<file path="src/rtl/pc_fetch_stage_pkg.sv">
// Shared fetch-side definitions: datapath defaults and fetch FSM encoding,
// also consumed by the next-PC mux and decode.
package pc_fetch_stage_pkg;

  localparam int unsigned       DEF_DATA_W   = 32;
  localparam logic [31:0]       DEF_RESET_PC = 32'h0000_0000;
  localparam int unsigned       DEF_PC_STEP  = 4;

  typedef enum logic [1:0] {
    StIdle    = 2'd0,
    StReq     = 2'd1,
    StWaitOut = 2'd2,
    StDrop    = 2'd3
  } fetch_state_e;

endpackage

</file>
<file path="src/rtl/fetch_out_buf.sv">
// Single-entry valid/ready register holding {pc, instr} between fetch and decode.
module fetch_out_buf #(
  parameter int unsigned DATA_W = 32
) (
  input  logic              i_clk,
  input  logic              i_rst,
  input  logic              i_load,
  input  logic [DATA_W-1:0] i_load_pc,
  input  logic [DATA_W-1:0] i_load_instr,
  input  logic              i_consume,
  input  logic              i_flush,
  output logic              o_valid,
  output logic [DATA_W-1:0] o_pc,
  output logic [DATA_W-1:0] o_instr
);

  logic              r_valid;
  logic [DATA_W-1:0] r_pc;
  logic [DATA_W-1:0] r_instr;

  // Flush beats load beats consume; a load in the consume cycle keeps valid high.
  always_ff @(posedge i_clk) begin
    if (i_rst) begin
      r_valid <= 1'b0;
      r_pc    <= '0;
      r_instr <= '0;
    end else if (i_flush) begin
      r_valid <= 1'b0;
    end else if (i_load) begin
      r_valid <= 1'b1;
      r_pc    <= i_load_pc;
      r_instr <= i_load_instr;
    end else if (i_consume && r_valid) begin
      r_valid <= 1'b0;
    end
  end

  assign o_valid = r_valid;
  assign o_pc    = r_pc;
  assign o_instr = r_instr;

endmodule

</file>
<file path="src/rtl/pc_fetch_stage.sv">
// Program counter and instruction fetch: held imem requests, redirect handling
// and a one-entry output buffer toward decode.
module pc_fetch_stage
  import pc_fetch_stage_pkg::*;
#(
  parameter int unsigned       DATA_W   = DEF_DATA_W,
  parameter logic [DATA_W-1:0] RESET_PC = DATA_W'(DEF_RESET_PC),
  parameter int unsigned       PC_STEP  = DEF_PC_STEP
) (
  input  logic              i_clk,
  input  logic              i_rst,
  input  logic              i_stall,
  input  logic              i_redirect_valid,
  input  logic [DATA_W-1:0] i_redirect_pc,
  output logic [DATA_W-1:0] o_pc_plus4,
  output logic              o_imem_req,
  output logic [DATA_W-1:0] o_imem_addr,
  input  logic              i_imem_ack,
  input  logic [DATA_W-1:0] i_imem_rdata,
  output logic              o_if_valid,
  output logic [DATA_W-1:0] o_if_pc,
  output logic [DATA_W-1:0] o_if_instr,
  input  logic              i_if_ready
);

  fetch_state_e      r_state;
  logic [DATA_W-1:0] r_pc;
  logic [DATA_W-1:0] r_req_addr;
  logic [DATA_W-1:0] r_pending;

  fetch_state_e      w_state_next;
  logic [DATA_W-1:0] w_pc_next;
  logic [DATA_W-1:0] w_req_addr_next;
  logic [DATA_W-1:0] w_pending_next;

  logic              w_buf_load;
  logic [DATA_W-1:0] w_buf_instr;
  logic              w_buf_flush;
  logic              w_buf_free;
  logic [DATA_W-1:0] w_redirect_aligned;
  logic [DATA_W-1:0] w_req_addr_step;

  assign w_buf_free         = !o_if_valid || i_if_ready;
  assign w_redirect_aligned = {i_redirect_pc[DATA_W-1:2], 2'b00};
  assign w_req_addr_step    = r_req_addr + DATA_W'(PC_STEP);

  always_ff @(posedge i_clk) begin
    if (i_rst) begin
      r_state    <= StIdle;
      r_pc       <= RESET_PC;
      r_req_addr <= RESET_PC;
      r_pending  <= '0;
    end else begin
      r_state    <= w_state_next;
      r_pc       <= w_pc_next;
      r_req_addr <= w_req_addr_next;
      r_pending  <= w_pending_next;
    end
  end

  always_comb begin
    w_state_next    = r_state;
    w_pc_next       = r_pc;
    w_req_addr_next = r_req_addr;
    w_pending_next  = r_pending;
    w_buf_load      = 1'b0;
    w_buf_instr     = i_imem_rdata;
    w_buf_flush     = i_redirect_valid;

    unique case (r_state)
      StIdle: begin
        // A redirect here only retargets pc; the next IDLE exit fetches from it.
        if (i_redirect_valid) begin
          w_pc_next = w_redirect_aligned;
        end else if (!i_stall) begin
          w_req_addr_next = r_pc;
          w_state_next    = StReq;
        end
      end
      StReq: begin
        if (i_redirect_valid) begin
          w_pc_next    = w_redirect_aligned;
          w_state_next = i_imem_ack ? StIdle : StDrop;
        end else if (i_imem_ack) begin
          if (w_buf_free) begin
            w_buf_load = 1'b1;
            w_pc_next  = w_req_addr_step;
            if (!i_stall) begin
              w_req_addr_next = w_req_addr_step;
            end else begin
              w_state_next = StIdle;
            end
          end else begin
            w_pending_next = i_imem_rdata;
            w_state_next   = StWaitOut;
          end
        end
      end
      StWaitOut: begin
        if (i_redirect_valid) begin
          w_pc_next    = w_redirect_aligned;
          w_state_next = StIdle;
        end else if (i_if_ready) begin
          w_buf_load   = 1'b1;
          w_buf_instr  = r_pending;
          w_pc_next    = w_req_addr_step;
          w_state_next = StIdle;
        end
      end
      StDrop: begin
        // Old request stays on the bus until acked; its data is thrown away.
        if (i_redirect_valid) begin
          w_pc_next = w_redirect_aligned;
        end
        if (i_imem_ack) begin
          w_state_next = StIdle;
        end
      end
      default: begin
        w_state_next = StIdle;
      end
    endcase
  end

  fetch_out_buf #(
    .DATA_W (DATA_W)
  ) u_out_buf (
    .i_clk        (i_clk),
    .i_rst        (i_rst),
    .i_load       (w_buf_load),
    .i_load_pc    (r_req_addr),
    .i_load_instr (w_buf_instr),
    .i_consume    (i_if_ready),
    .i_flush      (w_buf_flush),
    .o_valid      (o_if_valid),
    .o_pc         (o_if_pc),
    .o_instr      (o_if_instr)
  );

  assign o_pc_plus4  = r_pc + DATA_W'(PC_STEP);
  assign o_imem_req  = (r_state == StReq) || (r_state == StDrop);
  assign o_imem_addr = r_req_addr;

endmodule

</file>
<file path="config.mk">
export PLATFORM = asap7
export DESIGN_NAME = pc_fetch_stage
export DESIGN_NICKNAME = d
export VERILOG_FILES = /design/src/rtl/pc_fetch_stage_pkg.sv /design/src/rtl/fetch_out_buf.sv /design/src/rtl/pc_fetch_stage.sv
export SDC_FILE = /design/constraint.sdc
export NUM_CORES = 1
export LEC_CHECK = 0
export BUFFER_PORTS_ARGS = -buffer_cell BUFx2_ASAP7_75t_R
export CAP_MARGIN = 0
export CELL_PAD_IN_SITES_DETAIL_PLACEMENT = 0
export CELL_PAD_IN_SITES_GLOBAL_PLACEMENT = 1
export CORE_UTILIZATION = 25
export CORNER = BC
export DETAILED_ROUTE_END_ITERATION = 12
export PLACE_DENSITY = 0.54
export SLEW_MARGIN = 20
export SYNTH_ARGS = -nofsm -noshare
export SYNTH_HDL_FRONTEND = slang
export SYNTH_SLANG_ARGS = --single-unit
</file>
<file path="constraint.sdc">
# times in ps, capacitances in fF
create_clock -name i_clk -period 385 [get_ports i_clk]
set_clock_uncertainty 20 [all_clocks]
set_input_delay 77 -clock i_clk [delete_from_list [all_inputs] [get_ports i_clk]]
set_output_delay 77 -clock i_clk [all_outputs]
set_load 5 [all_outputs]
</file>
* After elaboration in Yosys (flattened, before gate mapping)
Cells that the tools add are included.
** Word-level totals
- Bits in registers :: 163
- Input bits :: 70
- Output and inout port bits :: 130
- Logic and storage cells :: 75
** Cells by class
- $add $sub $neg :: 2
- Equal/unequal tests :: 15
- Multiplexer cells :: 35
- Bitwise logic cells :: 2
- Reductions and logical operators :: 14
** Operators with widths (number)
- 2-to-1 mux 32 bit :: 14
- case mux 32 bit (3 select lines) :: 1
- adder 32 x 3 -> 32 bit, second input constant :: 2
- case mux 32 bit (2 select lines) :: 1
- 2-to-1 mux 2 bit :: 10
- != test 2 bit, second input constant :: 7
- != test 3 bit, second input constant :: 3
- case mux 2 bit (4 select lines) :: 1
- AND reduction 4 bit :: 2
- 2-to-1 mux 1 bit :: 7
- AND reduction 7 bit :: 1
- AND reduction 6 bit :: 1
- == test 2 bit, second input constant :: 2
- != test 4 bit, second input constant :: 1
- nonzero test 2 bit :: 2
- OR reduction 2 bit :: 2
- == test 2 x 1 -> 1 bit, second input constant :: 1
- zero test 2 bit :: 1
- logical OR 1 bit :: 2
- != test 2 x 1 -> 1 bit, second input constant :: 1
- NOT 1 bit :: 2
- case mux 1 bit (2 select lines) :: 1
- AND reduction 2 bit :: 1
- logical AND 1 bit :: 1
- zero test 1 bit :: 1

* Depth between registers and ports, before layout
Gate-level depths: netlist of run 1.
- Word-level depth :: 7
- Gate-level depth with buffers :: 9
- Gate-level depth less buffers :: 6

* Hierarchy
Synthesis of run 1 repeated with hierarchy kept, for this count alone.
** Second synthesis, totals
- Cell total of the unflattened synthesis :: 1019
- Area total of the unflattened synthesis :: 128.114 sq um
** By module, submodules not included
- pc_fetch_stage :: instances 1, cells each 728, area each 89.784 sq um, sequential area each 28.577 sq um
- fetch_out_buf :: instances 1, cells each 291, area each 38.331 sq um, sequential area each 18.954 sq um

* Worst setup path before layout of run 1
OpenSTA, ideal clock, no wires.
- Path type :: flip-flop to output port
- Start point :: reg r_pc[2]
- End point :: out o_pc_plus4[31]
- Arrival :: 289.4 ps
- Data required time :: 288.0 ps
- Slack :: -1.4 ps
- Stages on the path, launching flop included :: 8
- Buffers on the path :: 1
- Cell sequence :: DFFHQNx1 OR5x1 OR4x2 OR3x1 BUFx6f OR4x2 OR5x1 XOR2x2
** Between the ends
- Cells in the longest elaborated chain, start to end :: 1
** RTL lines
- from (decl) :: line pc_fetch_stage.sv:27 : logic [DATA_W-1:0] r_pc;
- from (signal assigned) :: line pc_fetch_stage.sv:55 : r_pc <= w_pc_next;
- adder 32 x 3 -> 32 bit :: line pc_fetch_stage.sv:140 : assign o_pc_plus4 = r_pc + DATA_W'(PC_STEP);
- to (decl) :: line pc_fetch_stage.sv:15 : output logic [DATA_W-1:0] o_pc_plus4,
Every way passes these cells.

* Worst setup path in the final report of run 1
- Start point :: reg r_pc[6]
- End point :: out o_pc_plus4[29]
Same word-level chain as after synthesis.

==> impl_metrics.env, run 1 <==
export IMPL_clk_latency_ps=63
export IMPL_path_clk_slew_ps=11
export IMPL_worst_slack_ps=-34.2
export IMPL_hpwl_um=2530
export IMPL_grt_pass1_wl_um=5330
export IMPL_start_util=0.252
export IMPL_vias_per_cell=7.29
export IMPL_synth_fa_ha_area_frac=0
export IMPL_fmax_ghz=2.39
export IMPL_io_buffers=197
export IMPL_grt_max_degree=38
export IMPL_drtAntennaViolNets=0
export IMPL_timing_rr_end="r_pc[24]"
export IMPL_cp_required_ps=288
export IMPL_setup_worst_path_end_class="primary output"
export IMPL_timing_hold_ws_ps=14.5
export IMPL_rr_startpoint="r_state[0]"
export IMPL_status="finished with violations"
export IMPL_ys_flop_type="DFFHQNx1"
export IMPL_internal_power_mw=1.30
export IMPL_p_leak_nw=101
export IMPL_violations="setup timing"
export IMPL_fin_nets=1233
export IMPL_overflow=0
export IMPL_avgSynthCellArea_um2=0.129
export IMPL_fin_util=0.305
export IMPL_wire_per_inst_um=2.71
export IMPL_synthDistinctLibCells=30
export IMPL_syn_inst=978
export IMPL_pwr_share_comb=0.156
export IMPL_p_sw_frac=0.274
export IMPL_core_area_um2=503
export IMPL_drv_cap=0
export IMPL_dieWidth_um=24.5
export IMPL_fin_crit_ps=419
export IMPL_synth_simple_area_share=0.193
export IMPL_wl_um=3640
export IMPL_synth_comb_area_leader="compound AO/OA/AOI/OAI gates"
export IMPL_cpMostUsedCell="OR4x2"
export IMPL_synth_compound_area_frac=0.296
export IMPL_pwr_share_seq=0.395
export IMPL_crit_path_start_kind="flip-flop"
export IMPL_critPathMaxFanout=5
export IMPL_cts_htree_levels=4
export IMPL_syn_num_nets=1048
export IMPL_critPathKind="reg2out"
export IMPL_synth_xor_area_frac=0.0443
export IMPL_dieHeight_um=24.5
export IMPL_remaining_drc_errors=0
export IMPL_finalSetupViolations=15
export IMPL_report_final_slew_viol_count=0
export IMPL_startpoint="r_pc[6]"
export IMPL_slew_headroom=0.600
export IMPL_syn2layout_area_growth_pct=21.1
export IMPL_ys_ff_latch=163
export IMPL_num_vias=9771
export IMPL_powerDensity_nw_per_um2=11700
export IMPL_period_share=1.09
export IMPL_dieArea_um2=600
export IMPL_ff2ff_path_depth=7
export IMPL_grt_usage=0.0740
export IMPL_synthArstFlopShare=0
export IMPL_r2r_slack_ps=96
export IMPL_path_cells="OR5x1, OR4x2, OR3x1, OR4x2, OR3x4, XOR2x2, BUFx6f"
export IMPL_numCtsBuffers=17
export IMPL_gp_congestion=0.554
export IMPL_n_antenna_cell=0
export IMPL_ys_warn_count=1
export IMPL_drive_above_1_share=0.450
export IMPL_root_buffer="BUFx8"
export IMPL_finalHoldViolations=0
export IMPL_cp_arrival_ps=322
export IMPL_cp_endpoint="o_pc_plus4[29]"
export IMPL_peakVddDrop_v=0.00348
export IMPL_critPathSlowestCell="OR4x2"
export IMPL_p_clk_frac=0.449
export IMPL_tns_ps=-237
export IMPL_rows=83
export IMPL_clock_path_buffers=2
export IMPL_power_switching_mw=0.491
export IMPL_grt_pass1_vias=8973
export IMPL_worst_path_largest_cell_delay_ps=39
export IMPL_first_pass_iters=4
export IMPL_drt_iter0_drc=181
export IMPL_seq_area_frac_synth=0.375
export IMPL_hold_buffers=0
export IMPL_pin_count=200
export IMPL_cts_sinks=163
export IMPL_rsz0062_at_grt="yes"
export IMPL_cts_tree="done"
export IMPL_worst_pin_slew_ps=128
export IMPL_netlist_area_um2=127
export IMPL_hold_path_class="in2reg"
==> layout by cell type (no fill, tap or decap), types with 14 or more instances in the layout <==
cell / instances
NAND2x1: 131
XNOR2x2: 17
XOR2x2: 18
OR3x1: 33
AO21x1: 47
OA21x2: 25
OR2x2: 14
BUFx6f: 23
NOR2x1: 14
DFFHQNx1: 162
OAI21x1: 27
OA211x2: 139
BUFx3: 45
OR4x1: 17
BUFx16f: 16
INVx1: 118
AOI211x1: 49
BUFx2: 182
AND2x2: 18
==> routing by layer <==
| metal | up-vias | global-route usage | routed length, um |
|---|---|---|---|
| M5 | 0 | 0.0247 | 126 |
| M1 | 3760 | - | - |
| M7 | - | 0 | 0 |
| M3 | 504 | 0.142 | 1680 |
| M4 | 111 | 0.0288 | 287 |
| M2 | 5396 | 0.168 | 1550 |
| M6 | 0 | 0 | 0 |
==> metrics by stage <==
step | setup slack [ps] | std cells | area [um2] | power (mW)
after floorplan | 5.81 | 978 | 127 | 0.917
after global placement | 21.5 | 1299 | 144 | 0.998
after detailed placement | 20.9 | 1299 | 144 | 0.998
after CTS | -41.3 | 1334 | 152 | 1.81
after global routing | -46.9 | 1341 | 153 | 1.84
final | -34.2 | 1341 | 153 | 1.79
==> area by class of cell <==
class                   count  area [um2]
inverters                 119        5.22
fillers                  2318         350
multi-input cells         611        67.8
repair buffers            251        20.7
flip-flops and latches    163        47.5
clock buffers              23        6.52
clock inverters             8       0.773
well taps                 166        4.84
==> state kept, by name, indices dropped and copies added, names as in the netlist <==
register           cells
u_out_buf.o_valid      1
u_out_buf.o_instr     32
o_imem_addr           32
r_pending             32
u_out_buf.o_pc        32
r_state                2
r_pc                  32
==> repair_timing <==
action	4_1_cts	5_1_grt
pin swaps	7	11
setup buffers	4	7
resized for setup	18	32
endpoints found under the setup margin	14	17
==> power groups by stage <==
stage          combinational (mW)  sequential [mW]  clock (mW)
5_1_grt                     0.292            0.709       0.842
2_1_floorplan               0.195            0.721           0
3_5_place_dp                0.271            0.726           0
4_1_cts                     0.276            0.708       0.823
6_report                    0.279            0.707       0.805
3_3_place_gp                0.271            0.726           0
==> cell families (layout without fill, tap and decap cells) <==
logic type / count (synthesis) / after routing
flops: 163 / 163
xor+xnor: 35 / 35
compound gates: 309 / 309
simple gates: 267 / 267
buf+inv: 204 / 401
==> synth_stat cells, drive strengths merged, types with 6 or more instances <==
library cell  number  area (um2)
AND2              20        1.75
AND3              13        1.14
AO21              47        4.11
AO22               6       0.787
AOI211            49        8.57
BUF               85        6.27
DFFHQN           163        47.5
INV              119        5.21
NAND2            131        11.5
NOR2              14        1.22
OA21              25        2.55
OA211            139        16.2
OAI21             27        3.15
OR2               15        1.34
OR3               40        3.72
OR4               21        2.20
OR5                9        1.05
XNOR2             17        2.73
XOR2              18        2.89
==> critical path: cells and delay by family (launching register included) <==
kind / cells / cell delay [ps]
AND/OR/NAND/NOR: 5 / 179
flip-flops: 1 / 37
buffers and inverters: 1 / 14
XOR/XNOR: 1 / 26
==> how the worst min path moves through the flow <==
stage                          startpoint                     to  cells after the start
finish                  i_redirect_pc[31]               r_pc[31]                      2
global route            i_redirect_pc[31]               r_pc[31]                      2
CTS                     i_redirect_pc[31]               r_pc[31]                      2
detailed placement  u_out_buf.o_instr[13]  u_out_buf.o_instr[13]                      1
global placement    u_out_buf.o_instr[14]  u_out_buf.o_instr[14]                      1
floorplan            u_out_buf.o_instr[0]   u_out_buf.o_instr[0]                      1
(Power assumes the default switching activity.)
==> inputs of run 2 (changes only) <==
--- a/config.mk
+++ b/config.mk
@@ -12,7 +12,8 @@
 export CORE_UTILIZATION = 25
 export CORNER = BC
 export DETAILED_ROUTE_END_ITERATION = 12
-export PLACE_DENSITY = 0.54
+export HOLD_SLACK_MARGIN = 15.0
+export PLACE_DENSITY_LB_ADDON = 0.25
 export SLEW_MARGIN = 20
 export SYNTH_ARGS = -nofsm -noshare
 export SYNTH_HDL_FRONTEND = slang
==> run 2 against run 1 <==
The flow still finishes with violations (setup timing). Maximum frequency decreased by 0.25%. Sequential share of layout area decreased by 0.71 points. Die area unchanged. Sequential power about the same. Critical path depth unchanged. Total power increased by 3.7%. First-iteration DRC count increased by 16%. Clock power increased by 7.0%. Setup slack got worse by 1.1 ps. Largest cell class unchanged. Highest routed layer unchanged.
==> impl_metrics.env, run 2 (same netlist as run 1, synthesis figures left out) <==
export IMPL_status="finished with violations"
export IMPL_violations="setup timing"
export IMPL_fin_nets=1270
export IMPL_dieHeight_um=24.5
export IMPL_critPathMaxFanout=5
export IMPL_place_area_um2=144
export IMPL_first_pass_iters=4
export IMPL_gp_congestion=0.551
export IMPL_pin_count=200
export IMPL_path_clk_slew_ps=11
export IMPL_report_final_slew_viol_count=0
export IMPL_grt_usage=0.0737
export IMPL_peakVddDrop_v=0.00385
export IMPL_cp_arrival_ps=323
export IMPL_start_util=0.252
export IMPL_final_cell_mix="BUFx2, DFFHQNx1, OA211x2"
export IMPL_wl_um=3640
export IMPL_drv_cap=0
export IMPL_path_cells="OR5x1, OR4x2, OR3x1, OR4x2, OR3x4, XOR2x2, BUFx6f"
export IMPL_wl_m2_um=1520
export IMPL_remaining_drc_errors=0
export IMPL_cts_sinks=163
export IMPL_cp_top_family="simple AND/OR/NAND/NOR gates"
export IMPL_clock_path_buffers=2
export IMPL_vias_per_cell=7.20
export IMPL_tns_ps=-272
export IMPL_rows=83
export IMPL_hpwl_um=2490
export IMPL_regArea_um2=47.5
export IMPL_grt_pass1_wl_um=5310
export IMPL_numCtsBuffers=17
export IMPL_drive_above_1_share=0.467
export IMPL_grt_pass1_vias=8955
export IMPL_drt_iter0_drc=210
export IMPL_finalHoldViolations=0
export IMPL_syn2layout_area_growth_pct=24.0
export IMPL_worst_slack_ps=-35.3
export IMPL_n_antenna_cell=0
export IMPL_period_share=1.09
export IMPL_critPathSlowestCell="OR4x2"
export IMPL_cts_tree="done"
export IMPL_dp_slack_ps=20.3
export IMPL_p_leak_nw=104
export IMPL_rsz0062_at_grt="yes"
export IMPL_stdcell_area_um2=157
export IMPL_cp_buffers_inverters=1
export IMPL_fmax_ghz=2.38
export IMPL_root_buffer="BUFx8"
export IMPL_overflow=0
export IMPL_dieArea_um2=600
export IMPL_worst_pin_slew_ps=147
export IMPL_fin_crit_ps=420
export IMPL_slew_headroom=0.540
export IMPL_layout_commonest_cell="BUFx2"
export IMPL_io_buffers=197
export IMPL_worst_path_largest_cell_delay_ps=40
export IMPL_wire_per_inst_um=2.64
export IMPL_grt_max_degree=67
export IMPL_setup_worst_path_end_class="primary output"
export IMPL_crit_path_start_kind="flip-flop"
export IMPL_cpMostUsedCell="OR4x2"
export IMPL_dieWidth_um=24.5
export IMPL_wl_m3_um=1690
export IMPL_wl_m4_um=268
export IMPL_nFillCells=2359
export IMPL_r2r_slack_ps=75
export IMPL_hold_path_class="reg2reg"
export IMPL_clk_latency_ps=63
export IMPL_finalSetupViolations=16
export IMPL_num_vias=9924
export IMPL_powerDensity_nw_per_um2=11800
export IMPL_multiInputGateArea_um2=67.8
export IMPL_cts_htree_levels=4
export IMPL_cp_required_ps=288
export IMPL_core_area_um2=503
export IMPL_drtAntennaViolNets=0
export IMPL_critPathKind="reg2out"
## run 2: cell type report
| type | count | share of cell area |
|---|---|---|
| Clock buffer | 24 | 0.0461 |
| Multi-Input combinational cell | 611 | 0.432 |
| Tap cell | 166 | 0.0308 |
| Timing Repair Buffer | 288 | 0.151 |
| Inverter | 119 | 0.0332 |
| Sequential cell | 163 | 0.303 |
| Clock inverter | 7 | 0.00409 |
## run 2: power by group
part           switching, mW  internal (mW)
Clock                  0.307          0.554
Sequential            0.0310          0.676
Combinational          0.154          0.135
Total                  0.492           1.36
## run 2: final timing paths
kind,from,end,depth (start not counted)
worst max-delay path,r_pc[6],o_pc_plus4[29],7
worst min-delay path,u_out_buf.o_instr[7],u_out_buf.o_instr[7],1
worst max register to register,r_state[0],r_pc[31],7
worst min register to register,u_out_buf.o_instr[7],u_out_buf.o_instr[7],1
## run 2: metrics by stage
step / std cells / hold WS, ps / power (mW) / util
2_1_floorplan: 978 / 19.0 / 0.917 / -
3_3_place_gp: 1299 / 20.3 / 0.998 / 0.286
3_5_place_dp: 1299 / 20.0 / 0.998 / 0.286
4_1_cts: 1372 / 18.0 / 1.88 / 0.310
5_1_grt: 1378 / 20.4 / 1.91 / 0.312
6_report: 1378 / 20.4 / 1.86 / 0.312
## run 2: metal layers
| metal | vias to the layer above | GRT usage | share of wire |
|---|---|---|---|
| M7 | - | 0 | 0 |
| M6 | 0 | 0 | 0 |
| M5 | 0 | 0.0298 | 0.046 |
| M4 | 123 | 0.0240 | 0.074 |
| M3 | 499 | 0.142 | 0.46 |
| M2 | 5468 | 0.166 | 0.42 |
| M1 | 3834 | - | - |
## run 2: what timing repair did
action                                  CTS  global route
gates cloned                              0             0
endpoints found under the hold margin    34             0
hold buffers                             34             0
setup buffers                             9             8
resized for setup                        50            15
pin swaps                                23            17
endpoints found under the setup margin   14            18
==> inputs of run 3 (changes only) <==
--- a/config.mk
+++ b/config.mk
@@ -5,13 +5,14 @@
 export SDC_FILE = /design/constraint.sdc
 export NUM_CORES = 1
 export LEC_CHECK = 0
-export BUFFER_PORTS_ARGS = -buffer_cell BUFx2_ASAP7_75t_R
 export CAP_MARGIN = 0
 export CELL_PAD_IN_SITES_DETAIL_PLACEMENT = 0
 export CELL_PAD_IN_SITES_GLOBAL_PLACEMENT = 1
 export CORE_UTILIZATION = 25
 export CORNER = BC
+export CTS_CLUSTER_SIZE = 25
 export DETAILED_ROUTE_END_ITERATION = 12
+export DONT_BUFFER_PORTS = 1
 export HOLD_SLACK_MARGIN = 15.0
 export PLACE_DENSITY_LB_ADDON = 0.25
 export SLEW_MARGIN = 20
==> run 3 against run 2 <==
Global-route usage hardly changed. Critical endpoint unchanged. Critical path type unchanged. The flow still finishes with violations (setup timing). Flip-flop and latch count stayed put. Final cell count is 11% lower. Total power is 3.6% lower. Clock power is 2.3% lower.
==> impl_metrics.env, run 3 (same netlist as run 1, synthesis figures left out) <==
export IMPL_status="finished with violations"
export IMPL_violations="setup timing"
export IMPL_powerDensity_nw_per_um2=12400
export IMPL_final_cells=1228
export IMPL_cp_arrival_ps=315
export IMPL_fin_nets=1119
export IMPL_grt_pass1_wl_um=5290
export IMPL_use_m2=0.166
export IMPL_dieHeight_um=24.5
export IMPL_remaining_drc_errors=0
export IMPL_layout_commonest_cell="DFFHQNx1"
export IMPL_drt_iter0_drc=210
export IMPL_rsz0062_at_grt="yes"
export IMPL_p_leak_nw=92.9
export IMPL_wl_um=3630
export IMPL_holdPathStages=1
export IMPL_cts_htree_levels=4
export IMPL_rows=83
export IMPL_cpMostUsedCell="OR4x2"
export IMPL_num_vias=9301
export IMPL_grt_usage=0.0738
export IMPL_cts_tree="done"
export IMPL_ff2ff_path_depth=8
export IMPL_clk_latency_ps=62
export IMPL_gp_congestion=0.545
export IMPL_finalSetupViolations=13
export IMPL_use_m3=0.140
export IMPL_path_cells="OR5x1, OR4x2, OR3x1, OR4x2, OR3x4, XOR2x2"
export IMPL_drive_above_1_share=0.392
export IMPL_dieArea_um2=600
export IMPL_critPathKind="reg2out"
export IMPL_nFillCells=2310
export IMPL_grt_max_degree=60
export IMPL_finalHoldViolations=0
export IMPL_setup_worst_path_end_class="primary output"
export IMPL_pin_count=200
export IMPL_slew_headroom=0.541
export IMPL_m4_usage=0.0328
export IMPL_drtAntennaViolNets=0
export IMPL_report_final_slew_viol_count=0
export IMPL_worst_path_largest_cell_delay_ps=40
export IMPL_period_share=1.07
export IMPL_syn2layout_area_growth_pct=14.0
export IMPL_hpwl_um=2490
export IMPL_final_cell_mix="DFFHQNx1, OA211x2, NAND2x1"
export IMPL_timing_rr_end="r_pending[6]"
export IMPL_io_buffers=0
export IMPL_worst_pin_slew_ps=147
export IMPL_start_util=0.252
export IMPL_r2r_slack_ps=79
export IMPL_drv_cap=0
export IMPL_path_clk_slew_ps=12
export IMPL_rr_startpoint="r_state[0]"
export IMPL_crit_path_start_kind="flip-flop"
export IMPL_fin_crit_ps=412
export IMPL_vias_per_cell=7.57
export IMPL_min_from="u_out_buf.o_instr[23]"
export IMPL_design_power_total_mw=1.79
export IMPL_worst_slack_ps=-27.0
export IMPL_critPathSlowestCell="OR4x2"
export IMPL_post_place_cells=1094
export IMPL_whs_endpoint="u_out_buf.o_instr[23]"
export IMPL_root_buffer="BUFx8"
export IMPL_busiest_layer="M2"
export IMPL_overflow=0
export IMPL_first_pass_iters=4
export IMPL_core_area_um2=503
export IMPL_cts_sinks=163
export IMPL_dieWidth_um=24.5
export IMPL_numCtsBuffers=17
export IMPL_critPathMaxFanout=5
export IMPL_hold_path_class="reg2reg"
export IMPL_cp_required_ps=288
export IMPL_clock_path_buffers=2
export IMPL_fmax_ghz=2.43
export IMPL_n_antenna_cell=0
export IMPL_wire_per_inst_um=2.95
export IMPL_peakVddDrop_v=0.00439
export IMPL_grt_pass1_vias=8662
==> run 3: changes by cell type in the layout (fill, tap and decap cells not counted) <==
cell	change
AND2x4	-2
BUFx3	-13
INVx5	+2
AND2x2	+2
BUFx2	-121
BUFx8	+1
BUFx4f	+1
BUFx12	-2
BUFx6f	-17
INVx6	-2
INVx3	+1
==> run 3: per-layer routing <==
layer,vias up,wire length [um]
M5,0,140
M6,0,0
M3,458,1660
M4,114,303
M2,5196,1530
M1,3533,-
M7,-,0
==> run 3: worst max-delay path by stage <==
| stage | from | to | slack, ps | cells after the start |
|---|---|---|---|---|
| 5_1_grt | r_pc[6] | o_pc_plus4[26] | -40 | 7 |
| 2_1_floorplan | r_pc[2] | o_pc_plus4[31] | 6 | 7 |
| 3_3_place_gp | r_pc[6] | o_pc_plus4[31] | 22 | 6 |
| 6_report | r_pc[6] | o_pc_plus4[29] | -27 | 6 |
| 3_5_place_dp | r_pc[6] | o_pc_plus4[31] | 21 | 6 |
| 4_1_cts | r_pc[2] | o_pc_plus4[29] | -40 | 6 |
==> run 3: layout make-up <==
class / instances / area [um2] / share of cell area
Multi-Input combinational cell: 611 / 67.7 / 0.469
Tap cell: 166 / 4.84 / 0.0335
Inverter: 119 / 5.22 / 0.0362
Clock buffer: 24 / 7.00 / 0.0485
Sequential cell: 163 / 47.5 / 0.329
Clock inverter: 8 / 0.685 / 0.00475
Timing Repair Buffer: 137 / 11.4 / 0.0788
==> run 3: metrics by stage <==
stage	hold slack (ps)	worst slack [ps]	utilization	TNS, ps	instance area, um2
4_1_cts	15.1	-40.4	0.285	-325	143
3_3_place_gp	20.2	22.5	0.256	0	129
2_1_floorplan	19.0	5.81	-	0	127
3_5_place_dp	20.0	21.3	0.256	0	129
5_1_grt	20.6	-40.3	0.287	-364	144
6_report	20.6	-27.0	0.287	-169	144
==> run 3: critical path: cells and delay by family, from the launching register on <==
kind	cells	cell delay, ps
xor+xnor	1	32
flops	1	38
simple gates	5	180
==> run 3: report_power, final <==
part	internal (mW)	switching [mW]
clock network	0.533	0.308
logic	0.0982	0.141
registers	0.676	0.0334
total	1.31	0.483
==> run 3: what timing repair did <==
item	CTS	global route
hold buffers	88	5
setup endpoints to repair	13	16
pin swaps	13	7
setup buffers	3	6
gates cloned	0	0
hold endpoints to repair	101	5
